### src/rtl/tms_bus_master.sv
// rtl/tms_bus_master.sv - TI-99/4A expansion bus initiator: 16-bit word requests as two byte cycles
//
// Purpose: acts as the console side of the 8-bit multiplexed expansion bus.
// Each accepted word request is split into an odd-byte cycle (A15=1, wdata[7:0]
// or rdata[7:0]) followed by an even-byte cycle (A15=0, wdata[15:8] or
// rdata[15:8]). Each byte cycle is SETUP -> STROBE -> HOLD. PHI3 is free-running.
//
// Ports:
//   clk, reset          system clock; asynchronous active-low reset (synchronous release)
//   req, wr, addr, wdata  request interface, sampled while idle
//   busy, done, err, rdata  transaction status and read word
//   bus_addr, bus_a15   A0..A14 and byte-select line
//   memen_n, dbin, we_n bus control strobes
//   bus_ready           responder READY (low inserts wait states)
//   bus_dout, bus_doe, bus_din  data bus driver / enable / receiver
//   phi3                free-running clock, period 2*PHI3_DIV clk
module tms_bus_master #(
  parameter int T_SETUP  = 4,
  parameter int T_STROBE = 8,
  parameter int T_HOLD   = 2,
  parameter int WAIT_MAX = 255,
  parameter int PHI3_DIV = 17
) (
  input  logic        clk,
  input  logic        reset,
  input  logic        req,
  input  logic        wr,
  input  logic [15:0] addr,
  input  logic [15:0] wdata,
  output logic        busy,
  output logic        done,
  output logic        err,
  output logic [15:0] rdata,
  output logic [14:0] bus_addr,
  output logic        bus_a15,
  output logic        memen_n,
  output logic        dbin,
  output logic        we_n,
  input  logic        bus_ready,
  output logic [7:0]  bus_dout,
  output logic        bus_doe,
  input  logic [7:0]  bus_din,
  output logic        phi3
);

  localparam int WW = (WAIT_MAX > 0) ? $clog2(WAIT_MAX + 1) : 1;
  localparam int PW = (PHI3_DIV > 1) ? $clog2(PHI3_DIV) : 1;
  localparam logic [WW-1:0] WAIT_LIM  = WW'(WAIT_MAX);
  localparam logic [7:0]    SETUP_END = 8'(T_SETUP - 1);
  localparam logic [7:0]    STRB_END  = 8'(T_STROBE - 1);
  localparam logic [7:0]    HOLD_END  = 8'(T_HOLD - 1);
  localparam logic [PW-1:0] PHI_END   = PW'(PHI3_DIV - 1);

  typedef enum logic [2:0] {
    S_IDLE,
    S_SETUP,
    S_STROBE,
    S_HOLD,
    S_DONE
  } state_t;

  state_t state, next_state;

  logic [1:0]    rst_pipe;
  logic          rst_n_int;
  logic [7:0]    cnt;
  logic [WW-1:0] wait_cnt;
  logic          wr_q;
  logic [14:0]   addr_q;
  logic [15:0]   wdata_q;
  logic          byte_sel;   // 1 = odd (low) byte, 0 = even (high) byte
  logic          err_q;
  logic [15:0]   rdata_q;
  logic [PW-1:0] phi_cnt;
  logic          phi_q;
  logic          active;
  logic          strobe_min;
  logic          hold_last;
  logic          unused_addr_bit;

  assign unused_addr_bit = addr[0];

  // Assertion takes effect at once; release is retimed to clk so no flop
  // leaves reset on a different edge than its neighbours.
  always_ff @(posedge clk or negedge reset) begin
    if (!reset) rst_pipe <= 2'b00;
    else        rst_pipe <= {rst_pipe[0], 1'b1};
  end
  assign rst_n_int = rst_pipe[1];

  assign active     = (state == S_SETUP) || (state == S_STROBE) || (state == S_HOLD);
  assign strobe_min = (cnt == STRB_END);
  assign hold_last  = (cnt == HOLD_END);

  always_ff @(posedge clk or negedge rst_n_int) begin
    if (!rst_n_int) state <= S_IDLE;
    else            state <= next_state;
  end

  always_comb begin
    next_state = state;
    case (state)
      S_IDLE:   if (req) next_state = S_SETUP;
      S_SETUP:  if (cnt == SETUP_END) next_state = S_STROBE;
      // Once the minimum strobe has elapsed, READY ends the phase; a
      // responder that never answers is cut off after WAIT_MAX waits.
      S_STROBE: if (strobe_min && (bus_ready || wait_cnt == WAIT_LIM)) next_state = S_HOLD;
      S_HOLD: begin
        if (hold_last) begin
          if (byte_sel && !err_q) next_state = S_SETUP;
          else                    next_state = S_DONE;
        end
      end
      S_DONE:   next_state = S_IDLE;
      default:  next_state = S_IDLE;
    endcase
  end

  // cnt freezes at the last minimum strobe cycle while wait_cnt counts waits.
  always_ff @(posedge clk or negedge rst_n_int) begin
    if (!rst_n_int) begin
      cnt      <= '0;
      wait_cnt <= '0;
    end else if (next_state != state) begin
      cnt      <= '0;
      wait_cnt <= '0;
    end else if (state == S_STROBE && strobe_min) begin
      wait_cnt <= wait_cnt + 1'b1;
    end else if (active) begin
      cnt <= cnt + 1'b1;
    end
  end

  always_ff @(posedge clk or negedge rst_n_int) begin
    if (!rst_n_int) begin
      wr_q     <= 1'b0;
      addr_q   <= '0;
      wdata_q  <= '0;
      byte_sel <= 1'b0;
      err_q    <= 1'b0;
      rdata_q  <= '0;
    end else begin
      case (state)
        S_IDLE: begin
          if (req) begin
            wr_q     <= wr;
            addr_q   <= addr[15:1];
            wdata_q  <= wdata;
            byte_sel <= 1'b1;
            err_q    <= 1'b0;
          end
        end
        S_STROBE: begin
          if (strobe_min) begin
            if (bus_ready) begin
              if (!wr_q) begin
                if (byte_sel) rdata_q[7:0]  <= bus_din;
                else          rdata_q[15:8] <= bus_din;
              end
            end else if (wait_cnt == WAIT_LIM) begin
              err_q <= 1'b1;
            end
          end
        end
        S_HOLD: begin
          if (hold_last && byte_sel && !err_q) byte_sel <= 1'b0;
        end
        default: ;
      endcase
    end
  end

  always_ff @(posedge clk or negedge rst_n_int) begin
    if (!rst_n_int) begin
      phi_cnt <= '0;
      phi_q   <= 1'b0;
    end else if (phi_cnt == PHI_END) begin
      phi_cnt <= '0;
      phi_q   <= ~phi_q;
    end else begin
      phi_cnt <= phi_cnt + 1'b1;
    end
  end

  always_comb begin
    busy     = active;
    done     = (state == S_DONE);
    err      = err_q;
    rdata    = rdata_q;
    bus_addr = addr_q;
    bus_a15  = byte_sel;
    memen_n  = !active;
    dbin     = active && !wr_q;
    bus_doe  = active && wr_q;
    we_n     = !((state == S_STROBE) && wr_q);
    bus_dout = 8'h00;
    if (active && wr_q) bus_dout = byte_sel ? wdata_q[7:0] : wdata_q[15:8];
    phi3     = phi_q;
  end

endmodule

### config.mk
export PLATFORM = ihp-sg13g2
export DESIGN_NAME = tms_bus_master
export DESIGN_NICKNAME = d
export VERILOG_FILES = /design/src/rtl/tms_bus_master.sv
export SDC_FILE = /design/constraint.sdc
export NUM_CORES = 1
export LEC_CHECK = 0
export BUFFER_PORTS_ARGS = -buffer_cell sg13g2_buf_4
export CAP_MARGIN = 20
export CORE_MARGIN = 22
export CORE_UTILIZATION = 58
export CTS_CLUSTER_DIAMETER = 120
export DETAILED_ROUTE_END_ITERATION = 6
export PLACE_DENSITY = 0.95
export SYNTH_ARGS = -nofsm -noshare
export SYNTH_HDL_FRONTEND = slang
export SYNTH_SLANG_ARGS = --single-unit
### constraint.sdc
create_clock -name clk -period 2.5 [get_ports clk]
set_input_delay 0.25 -clock clk [delete_from_list [all_inputs] [get_ports clk]]
set_output_delay 0.25 -clock clk [all_outputs]
set_load 0.1 [all_outputs]
==> results of run 1 <==
-- kinds of logic after synthesis --
group | count (synthesis) | share of synthesized area, %
flops | 77 | 59.3
simple gates | 101 | 15.0
xor+xnor | 19 | 4.34
mux | 49 | 14.0
other cells | 1 | 0.114
compound gates | 23 | 3.45
buf+inv | 21 | 3.82
-- layout make-up --
| cell class | instances | share of cell area [%] |
|---|---|---|
| clock buffers | 17 | 4.85 |
| clock inverters | 3 | 0.202 |
| inverters | 8 | 0.539 |
| multi-input cells | 192 | 28.9 |
| flip-flops and latches | 77 | 46.7 |
| tie cells | 1 | 0.0898 |
| repair buffers | 118 | 18.8 |
-- registers in the layout (all words and copies together) (netlist names) --
signal	flops
bus_addr	15
phi_cnt	5
state	3
rst_pipe	2
bus_a15	1
rdata	16
err	1
wait_cnt	8
wdata_q	16
phi3	1
cnt	8
wr_q	1
-- cell usage in the layout, fill, tap and decap left out, drive strengths merged --
master  synthesis  layout
nor2           27      27
and3            1       1
o21ai           5       5
dfrbpq         77      77
a21o            1       1
nand2b          1       1
xnor2           6       6
or2             2       2
mux2           49      49
and4            2       2
inv             8      11
a21oi          15      15
and2           16      16
buf            13     135
nand3b          3       3
tiehi           1       1
or4             2       2
a221oi          1       1
nand4           7       7
a22oi           1       1
nor4            2       2
nor2b           7       7
or3             1       1
nor3            6       6
nand3          12      12
xor2           13      13
nand2          12      12
-- layer usage --
metal	GRT usage, %	share of wire (%)	wire length [um]	vias to the layer above
Metal3	12.5	46	5540	54
Metal5	0	0	0	-
Metal4	0.0212	2.1	249	0
Metal1	-	-	-	1303
Metal2	18.9	52	6170	1155
-- power by group through the flow --
stage | clock network (mW) | registers [mW] | logic [mW]
after floorplan | 0 | 2.87 | 1.02
after global placement | 0 | 2.31 | 2.03
after detailed placement | 0 | 2.32 | 2.07
after CTS | 0.807 | 2.31 | 2.08
after global routing | 0.857 | 2.33 | 2.15
final | 0.791 | 2.30 | 2.06
-- worst max-delay path by stage --
stage / start / end / slack, ps / cells after the start
global placement: state[1] / wdata_q[7] / 980 / 5
CTS: state[1] / bus_dout[4] / 570 / 7
detailed placement: state[1] / bus_addr[5] / 920 / 5
finish: state[1] / bus_dout[4] / 610 / 7
global route: state[1] / bus_dout[4] / 420 / 7
floorplan: state[0] / bus_dout[0] / 50 / 5
-- metrics by stage --
stage	cells	setup WS (ps)
3_3_place_gp	396	980
5_1_grt	416	422
4_1_cts	416	570
6_report	416	609
2_1_floorplan	291	51.9
3_5_place_dp	396	924
==> results.md, run 1 <==
* Post-Route Skew at between 4 and 5 ps
* Input/output buffers at 91
* Switching fraction of total power at between 30% and 40%
* FILL cells at between 400 and 500
* Seq/Total Area, Yosys at between 50% and 60%
* DPL Wire Length at ~9600 um
* Placer Congestion at between 0.5 and 0.6
* Pin count of the biggest net entering global routing at 17
* Placed cell area at ~7700 um^2
* Site Rows at 27
* VDD IR max at around 4.8 mV
* Post-CTS Setup Repair Bufs at 0
* Critical path arrival at between 1500 and 2000 ps
* FMAX at around 0.53 GHz
* Synthesis-stage register bit count at 77
* Slowest stage delay, CP at around 260 ps
* TritonRoute pass-1 iters at 4
* Max Slew Vio Count at 0
* First-pass GRT wire length at 18500 um
* Tcrit/Tclk final at between 70% and 80%
* Worst-Skew Late Latency at 330 ps
* Final setup fails at 0
* CP Max Fanout at 7
* CTS resizes at 0
* Psw at approximately 1.9 mW
* Crit-path most repeated cell: nor2_1
* Status: finished with violations
* Layout cell share with drive strength beyond 1 at just under 30%
* Reg2reg setup slack at between 900 and 1000 ps
* Max_cap viols at 0
* Cell leakage power at between 200 and 250 nW
* Worst R2R End: bus_addr[5]
* DRT iter0 DRCs at approximately 150
* Slew @ Worst Pin at ~320 ps
* Relative slew slack at between 80 and 90%
* DIE HEIGHT at 149 um
* Crit path cell chain: nor2_1 > or2_1 > inv_1 > nand2_1 > buf_1 > nor2_1 > buf_4
* P_int at ~3.3 mW
* CTS sink count at a little under 80
* IO Pins at 93
* Fin area at 8080 um^2
* Logic pwr share at between 40% and 50%
* Tot Pwr at roughly 5.2 mW
* Initial core utilization at between 50% and 60%
* Critical path's slowest cell: dfrbpq_1
* Crit path buffers/inverters at 3
* Total GRT Usage at 7.64%
* H-tree levels at 4
* Hold slack at roughly 93 ps
* Clock root cell: buf_4
* R2R depth at 5
* Clock-pin slew on the worst setup and hold paths at about 30 ps
* Die ar. at around 22000 um^2
* Wire per inst at 28.8 um
* Reg area at 3770 um^2
* Vias in the first global route at about 2700
* Yosys warns at 1
* Core box area at roughly 11000 um^2
* Final net count at 460
* Diode count at 0
* Area of the multi-input gates at 2340 um^2
* Cts-stage hold buffer count at 0
* Pins over their fanout limit at 1
* Syn Nets at 336
* Post-Route Utilization at between 70% and 80%
* Overflow after GRT at 0
* CP top delay family: simple AND/OR/NAND/NOR gates
* Top-area cell type share of the netlist area at between 50% and 60%
* Via Count at ~2500
* Failing checks: max-fanout violations
* Post-synth top cells: 77 x dfrbpq_1, 49 x mux2_1, 17 x nor2_1, 15 x a21oi_1, 15 x and2_1
* CP Capture Type: output pin
* DRC viols at 0
* Post-Syn Area at around 6400 um^2
* Vias per cell at 6.04
* Sequential power share at roughly 45%
* Routed WL at roughly 12000 um
* Syn Area/Cell at between 20 and 25 um^2
* Netlist cell types at 35
* CTS tree: built
* Synth area leaders: dfrbpq_1 59%, mux2_1 14%, xor2_1 3.0%
* Worst Setup Start Kind: flip-flop
* Synthesis-to-layout area growth at 27.1%
* Critical R2R Launch: state[1]
* Cells after Synth at 291
* Clock Power Share at 15.3%
* Final min period at around 1900 ps
* Crit path kind: reg -> out
* DRT antenna net count at 0
* Worst EP required at between 2000 and 2500 ps
* RSZ-0062 raised after global routing: false
* Total Neg Setup Slack at 0 ps
* Num tapcells at 0
* Ys flop type: dfrbpq_1
* Die X-Extent at approximately 150 um
* Hold Path Class: in -> async
* Initial antenna violation count at 0
* Area leader, netlist: dfrbpq_1
* CTS Buffer Depth at 2
* Count leader, synth: dfrbpq_1
* TritonCTS Buffers at 17
* Final Hold Viols at 0
* Cell area power density at about 640 nW/um^2
No activity file was read; power rests on OpenSTA's default activity.
==> run 2, diff against run 1 <==
Settings changed: CORE_UTILIZATION 58 to 48, PLACE_DENSITY 0.95 to 0.86.
Clock period 2.5 ns to 1.6 ns, I/O delays scaled along.
==> run 2 against run 1 <==
Effect of this change: the flow still finishes with violations (max-fanout violations); largest power group unchanged; die area increased by 14%; largest cell class unchanged; final area increased by 4.2%; routed wire length increased by 1.1%; sequential share of layout area decreased by 1.8 points; clock power increased by 71%; final cell count increased by 7.0%; flip-flop and latch count unchanged; register-to-register slack got worse by 790 ps; non-clock buffer count increased by 17.
==> results.md, run 2 (synthesis results as in run 1) <==
* Slew @ Worst Pin at 317 ps (-0.471 ps)
* First-pass GRT wire length at 18600 um (+0.74%)
* CTS tree: built
* Max Slew Vio Count at 0 (unchanged)
* Hold Path Class: in -> reg
* Layout cell share with drive strength beyond 1 at 30.8% (+1.7 points)
* FILL cells at 593 (+43%)
* CTS sink count at 77 (unchanged)
* Worst R2R End: rdata[1]
* Placer Congestion at 0.548 (-7.7%)
* Crit path kind: reg -> reg
* Final Hold Viols at 0 (unchanged)
* CP Capture Type: flip-flop
* DRC viols at 0 (unchanged)
* CP Max Fanout at 8 (+1)
* Pin count of the biggest net entering global routing at 17 (unchanged)
* Most frequent cells in the layout: 92 x buf_4, 75 x dfrbpq_1, 49 x mux2_1
* DPL Wire Length at 9740 um (+1.9%)
* IO Pins at 93 (unchanged)
* Die X-Extent at 159 um (+7.0%)
* CP Capture Point: rdata[1]
* Post-Route Utilization at 64.8% (-11 points)
* Final min period at approximately 1500 ps
* Initial antenna violation count at 0 (unchanged)
* Most common cell after layout, fill and taps aside: buf_4
* Critical path arrival at 1690 ps (+50 ps)
* Worst-Skew Late Latency at 330 ps (about the same)
* Total Neg Setup Slack at 0 ps (unchanged)
* Site Rows at 30 (+11%)
* Cell count after placement at 404 (+2.0%)
* Critical R2R Launch: cnt[0]
* RSZ-0062 raised after global routing: false
* Vias per cell at 5.67 (-6.0%)
* DRT iter0 DRCs at 116 (-20%)
* Initial core utilization at 48.9% (-11 points)
* Failing checks: max-fanout violations
* Fin area at 8420 um^2 (+4.2%)
* Core box area at 13000 um^2 (+22%)
* H-tree levels at 4 (unchanged)
* FMAX at about 0.67 GHz
* Final setup fails at 0 (unchanged)
* TritonCTS Buffers at 17 (unchanged)
* Worst EP required at 1810 ps (-440 ps)
* Final net count at 477 (+3.7%)
* Input/output buffers at 91 (unchanged)
* Wire per inst at 27.2 um (-5.5%)
* Diode count at 0 (unchanged)
* VDD IR max at 11.8 mV (+150%)
* Final Instance Count excl. Fillers at 445 (+7.0%)
* Cell leakage power at 362 nW (+56%)
* Synthesis-to-layout area growth at 32.5%
* Routed WL at 12100 um (+1.1%)
* DRT antenna net count at 0 (unchanged)
* DIE HEIGHT at 159 um (+7.0%)
* Pins over their fanout limit at 1 (unchanged)
* Post-Route Skew at 5.29 ps (+0.879 ps)
* Vias in the first global route at 2654 (-1.7%)
* Total GRT Usage at 6.54% (-1.1 points)
* Clock root cell: buf_4
* Max_cap viols at 0 (unchanged)
* Worst Setup Start Kind: flip-flop
* Overflow after GRT at 0 (unchanged)
* Post-CTS Setup Repair Bufs at 0 (unchanged)
* Placed cell area at 7780 um^2 (+1.3%)
* Cell area power density at 982 nW/um^2 (+54%)
* Tcrit/Tclk final at between 90% and 100%
* Num tapcells at 0 (unchanged)
* R2R depth at 6 (+1)
* TritonRoute pass-1 iters at 4 (unchanged)
* Reg2reg setup slack at 120 ps (-790 ps)
* Die ar. at 25300 um^2 (+14%)
* Tot Pwr at 8.27 mW (+60%)
* CTS Buffer Depth at 2 (unchanged)
* Relative slew slack at 87.4% (about the same)
* Crit. Startpoint: cnt[0]
* Clock-pin slew on the worst setup and hold paths at 30 ps (about the same)
* Via Count at 2525 (+0.52%)
* Status: finished with violations
## run 2: worst min path at each step
| stage | startpoint | end | slack [ps] | depth (start not counted) |
|---|---|---|---|---|
| 2_1_floorplan | rst_pipe[0] | rst_pipe[1] | 180 | 0 |
| 3_3_place_gp | rst_pipe[0] | rst_pipe[1] | 190 | 0 |
| 3_5_place_dp | rst_pipe[0] | rst_pipe[1] | 190 | 0 |
| 4_1_cts | addr[8] | bus_addr[7] | 6 | 2 |
| 5_1_grt | addr[5] | bus_addr[4] | 0.06 | 2 |
| 6_report | addr[2] | bus_addr[1] | 20 | 2 |
## run 2: area by class of cell
cell class / count / area [um^2] / share of cell area (%)
multi-input cells: 192 / 2370 / 28.1
clock inverters: 3 / 16.3 / 0.194
clock buffers: 29 / 479 / 5.69
repair buffers: 135 / 1730 / 20.5
flip-flops and latches: 77 / 3780 / 44.8
tie cells: 1 / 7.26 / 0.0862
inverters: 8 / 50.8 / 0.603
## run 2: stage by stage
step / setup slack (ps) / hold WS [ps]
5_1_grt: 18.2 / 0.0600
6_report: 116 / 23.8
3_3_place_gp: 181 / 186
2_1_floorplan: 36.2 / 184
3_5_place_dp: 145 / 188
4_1_cts: 45.3 / 5.68
## run 2: power by group
part | switching [mW] | internal (mW) | total (mW)
logic | 2.21 | 1.10 | 3.31
registers | 0.239 | 3.36 | 3.60
clock network | 0.512 | 0.842 | 1.35
total | 2.97 | 5.30 | 8.27
## run 2: critical path, stage by stage (launching register included)
cell and delay (ps):
dfrbpq_1 230, nand3_1 200, nor3_2 240, and2_2 190, nand4_1 110, buf_1 210
mux2_1 180
## run 2: repair_timing
action,in CTS,in global routing
endpoints found under the setup margin,7,7
hold buffers,1,8
gates resized for setup,1,1
endpoints found under the hold margin,2,8
## run 2: per-layer routing
layer	up-vias	wire, um	global-route usage [%]
Metal3	39	4600	8.85
Metal5	-	0	0
Metal4	0	210	0
Metal1	1360	-	-
Metal2	1126	7290	18.5
==> run 3, diff against run 2 <==
Settings changed: CTS_BUF_LIST set to sg13g2_buf_16.
==> run 3 against run 2 <==
Effect of this change: the run still ends with max-fanout violations unresolved; worst setup slack improved by 2.9 ps; hold slack improved by 100 ps; routed wire length up 3.9%.
==> results.md, run 3 (synthesis results as in run 1) <==
* Final WS setup at 119 ps (+2.89 ps)
* Clock root cell: buf_16
* Hold slack at 126 ps (+102 ps)
* Tot Pwr at 9.13 mW (+10%)
* Critical path arrival at 1320 ps (-370 ps)
* Hold Path Class: in -> async
* CTS tree: built
* VDD IR max at 30.2 mV (+160%)
* P_int at 6.01 mW (+13%)
* Diode count at 0 (unchanged)
* Placed cell area at 7780 um^2 (unchanged)
* DPL Wire Length at 9740 um (unchanged)
* DRC viols at 0 (unchanged)
* Routed WL at 12600 um (+3.9%)
* Post-Route Utilization at 66.3% (+1.6 points)
* Clock-pin slew on the worst setup and hold paths at 20 ps (about the same)
* Site Rows at 30 (unchanged)
* CTS resizes at 0 (-1)
* FMAX at 0.675 GHz (+0.19%)
* Worst Setup Start Kind: flip-flop
* DRT antenna net count at 0 (unchanged)
* IO Pins at 93 (unchanged)
* Input/output buffers at 91 (unchanged)
* Relative slew slack at 87.7% (+0.34 points)
* Post-CTS Setup Repair Bufs at 0 (unchanged)
* Psw at 3.12 mW (+5.1%)
* Max_cap viols at 0 (unchanged)
* RSZ-0062 raised after global routing: false
* Final net count at 468 (-1.9%)
* Sequential power share at 39.6% (-4.0 points)
* Synthesis-to-layout area growth at 35.8%
* Die X-Extent at 159 um (unchanged)
* CTS sink count at 77 (unchanged)
* Status: finished with violations
* CP Capture Type: output pin
* Most frequent cells in the layout: 91 x buf_4, 76 x dfrbpq_1, 49 x mux2_1
* Worst EP required at 1440 ps (-370 ps)
* Placer Congestion at 0.548 (unchanged)
* Total GRT Usage at 6.75% (+0.21 points)
* Final Instance Count excl. Fillers at 436 (-2.0%)
* Final setup fails at 0 (unchanged)
* CTS Buffer Depth at 2 (unchanged)
* Overflow after GRT at 0 (unchanged)
* Final Hold Viols at 0 (unchanged)
* TritonCTS Buffers at 17 (unchanged)
* Num tapcells at 0 (unchanged)
* Pins over their fanout limit at 1 (unchanged)
* Die ar. at 25300 um^2 (unchanged)
* Clock Power Share at 24.1% (+7.7 points)
* DIE HEIGHT at 159 um (unchanged)
* Initial antenna violation count at 0 (unchanged)
* Worst-Skew Late Latency at 210 ps (-120 ps)
* FILL cells at 571 (-3.7%)
* Fin area at 8630 um^2 (+2.5%)
* Switching fraction of total power at 34.2% (-1.7 points)
* Crit path kind: reg -> out
* Cts-stage hold buffer count at 0 (-1)
* Failing checks: max-fanout violations
* Layout cell share with drive strength beyond 1 at 31.0% (+0.18 points)
* Most common cell after layout, fill and taps aside: buf_4
* Slew @ Worst Pin at 308 ps (-8.61 ps)
* Cell area power density at 1060 nW/um^2 (+7.7%)
* First-pass GRT wire length at 19000 um (+2.3%)
* Total Neg Setup Slack at 0 ps (unchanged)
* Cell count after placement at 404 (unchanged)
* Post-Route Skew at 3.30 ps (-1.99 ps)
* Pin count of the biggest net entering global routing at 17 (unchanged)
* Initial core utilization at 48.9% (unchanged)
* DP Worst Slack at 145 ps (unchanged)
* DRT iter0 DRCs at 114 (-1.7%)
* Core box area at 13000 um^2 (unchanged)
* H-tree levels at 4 (unchanged)
* Wire per inst at 28.8 um (+6.1%)
* Max Slew Vio Count at 0 (unchanged)
* Vias per cell at 5.79 (+2.0%)
* Via Count at 2523 (-0.079%)
* Cell leakage power at 356 nW (-1.4%)
* TritonRoute pass-1 iters at 4 (unchanged)
* Vias in the first global route at 2651 (-0.11%)
* CP Max Fanout at 8 (unchanged)
* Final min period at 1480 ps (-2.89 ps)
* Logic pwr share at 36.2% (-3.9 points)
* Tcrit/Tclk final at 92.6% (-0.18 points)
[run 3: worst paths after layout]
check,from,to,slack (ps),cells past startpoint
max,state[1],bus_dout[3],120,7
min,reset,rst_pipe[0],130,1
max reg2reg,cnt[0],rdata[1],130,6
min reg2reg,rst_pipe[0],rst_pipe[1],200,0
max in group asynchronous,rst_pipe[1],wdata_q[8],700,3
min in group clk,addr[3],bus_addr[2],140,2
[run 3: routing by layer]
metal	vias up	GRT usage, %	wire length [um]
Metal1	1345	-	-
Metal2	1148	19.3	7730
Metal3	30	9.01	4660
Metal4	0	0	173
Metal5	-	0	0
[run 3: power groups by stage]
stage / Combinational (mW) / Sequential [mW] / Clock (mW)
floorplan: 1.64 / 4.48 / 0
global placement: 3.26 / 3.61 / 0
detailed placement: 3.31 / 3.63 / 0
CTS: 3.33 / 3.62 / 2.22
global route: 3.46 / 3.66 / 2.30
finish: 3.31 / 3.62 / 2.20
[run 3: final cells by class]
type                    instances  area, um^2  area share, %
flip-flops and latches         77        3770           43.7
clock buffers                  17         771           8.93
repair buffers                126        1580           18.3
clock inverters                15        81.6          0.946
inverters                       8        50.8          0.589
multi-input cells             192        2370           27.5
tie cells                       1        7.26         0.0841
[run 3: worst max-delay path: stages, from the launching register on]
cell and delay (ps):
dfrbpq_1 250, nor2_1 70, or2_2 180, inv_4 60, nand2_2 60, buf_1 210
nor2_2 100, buf_4 180
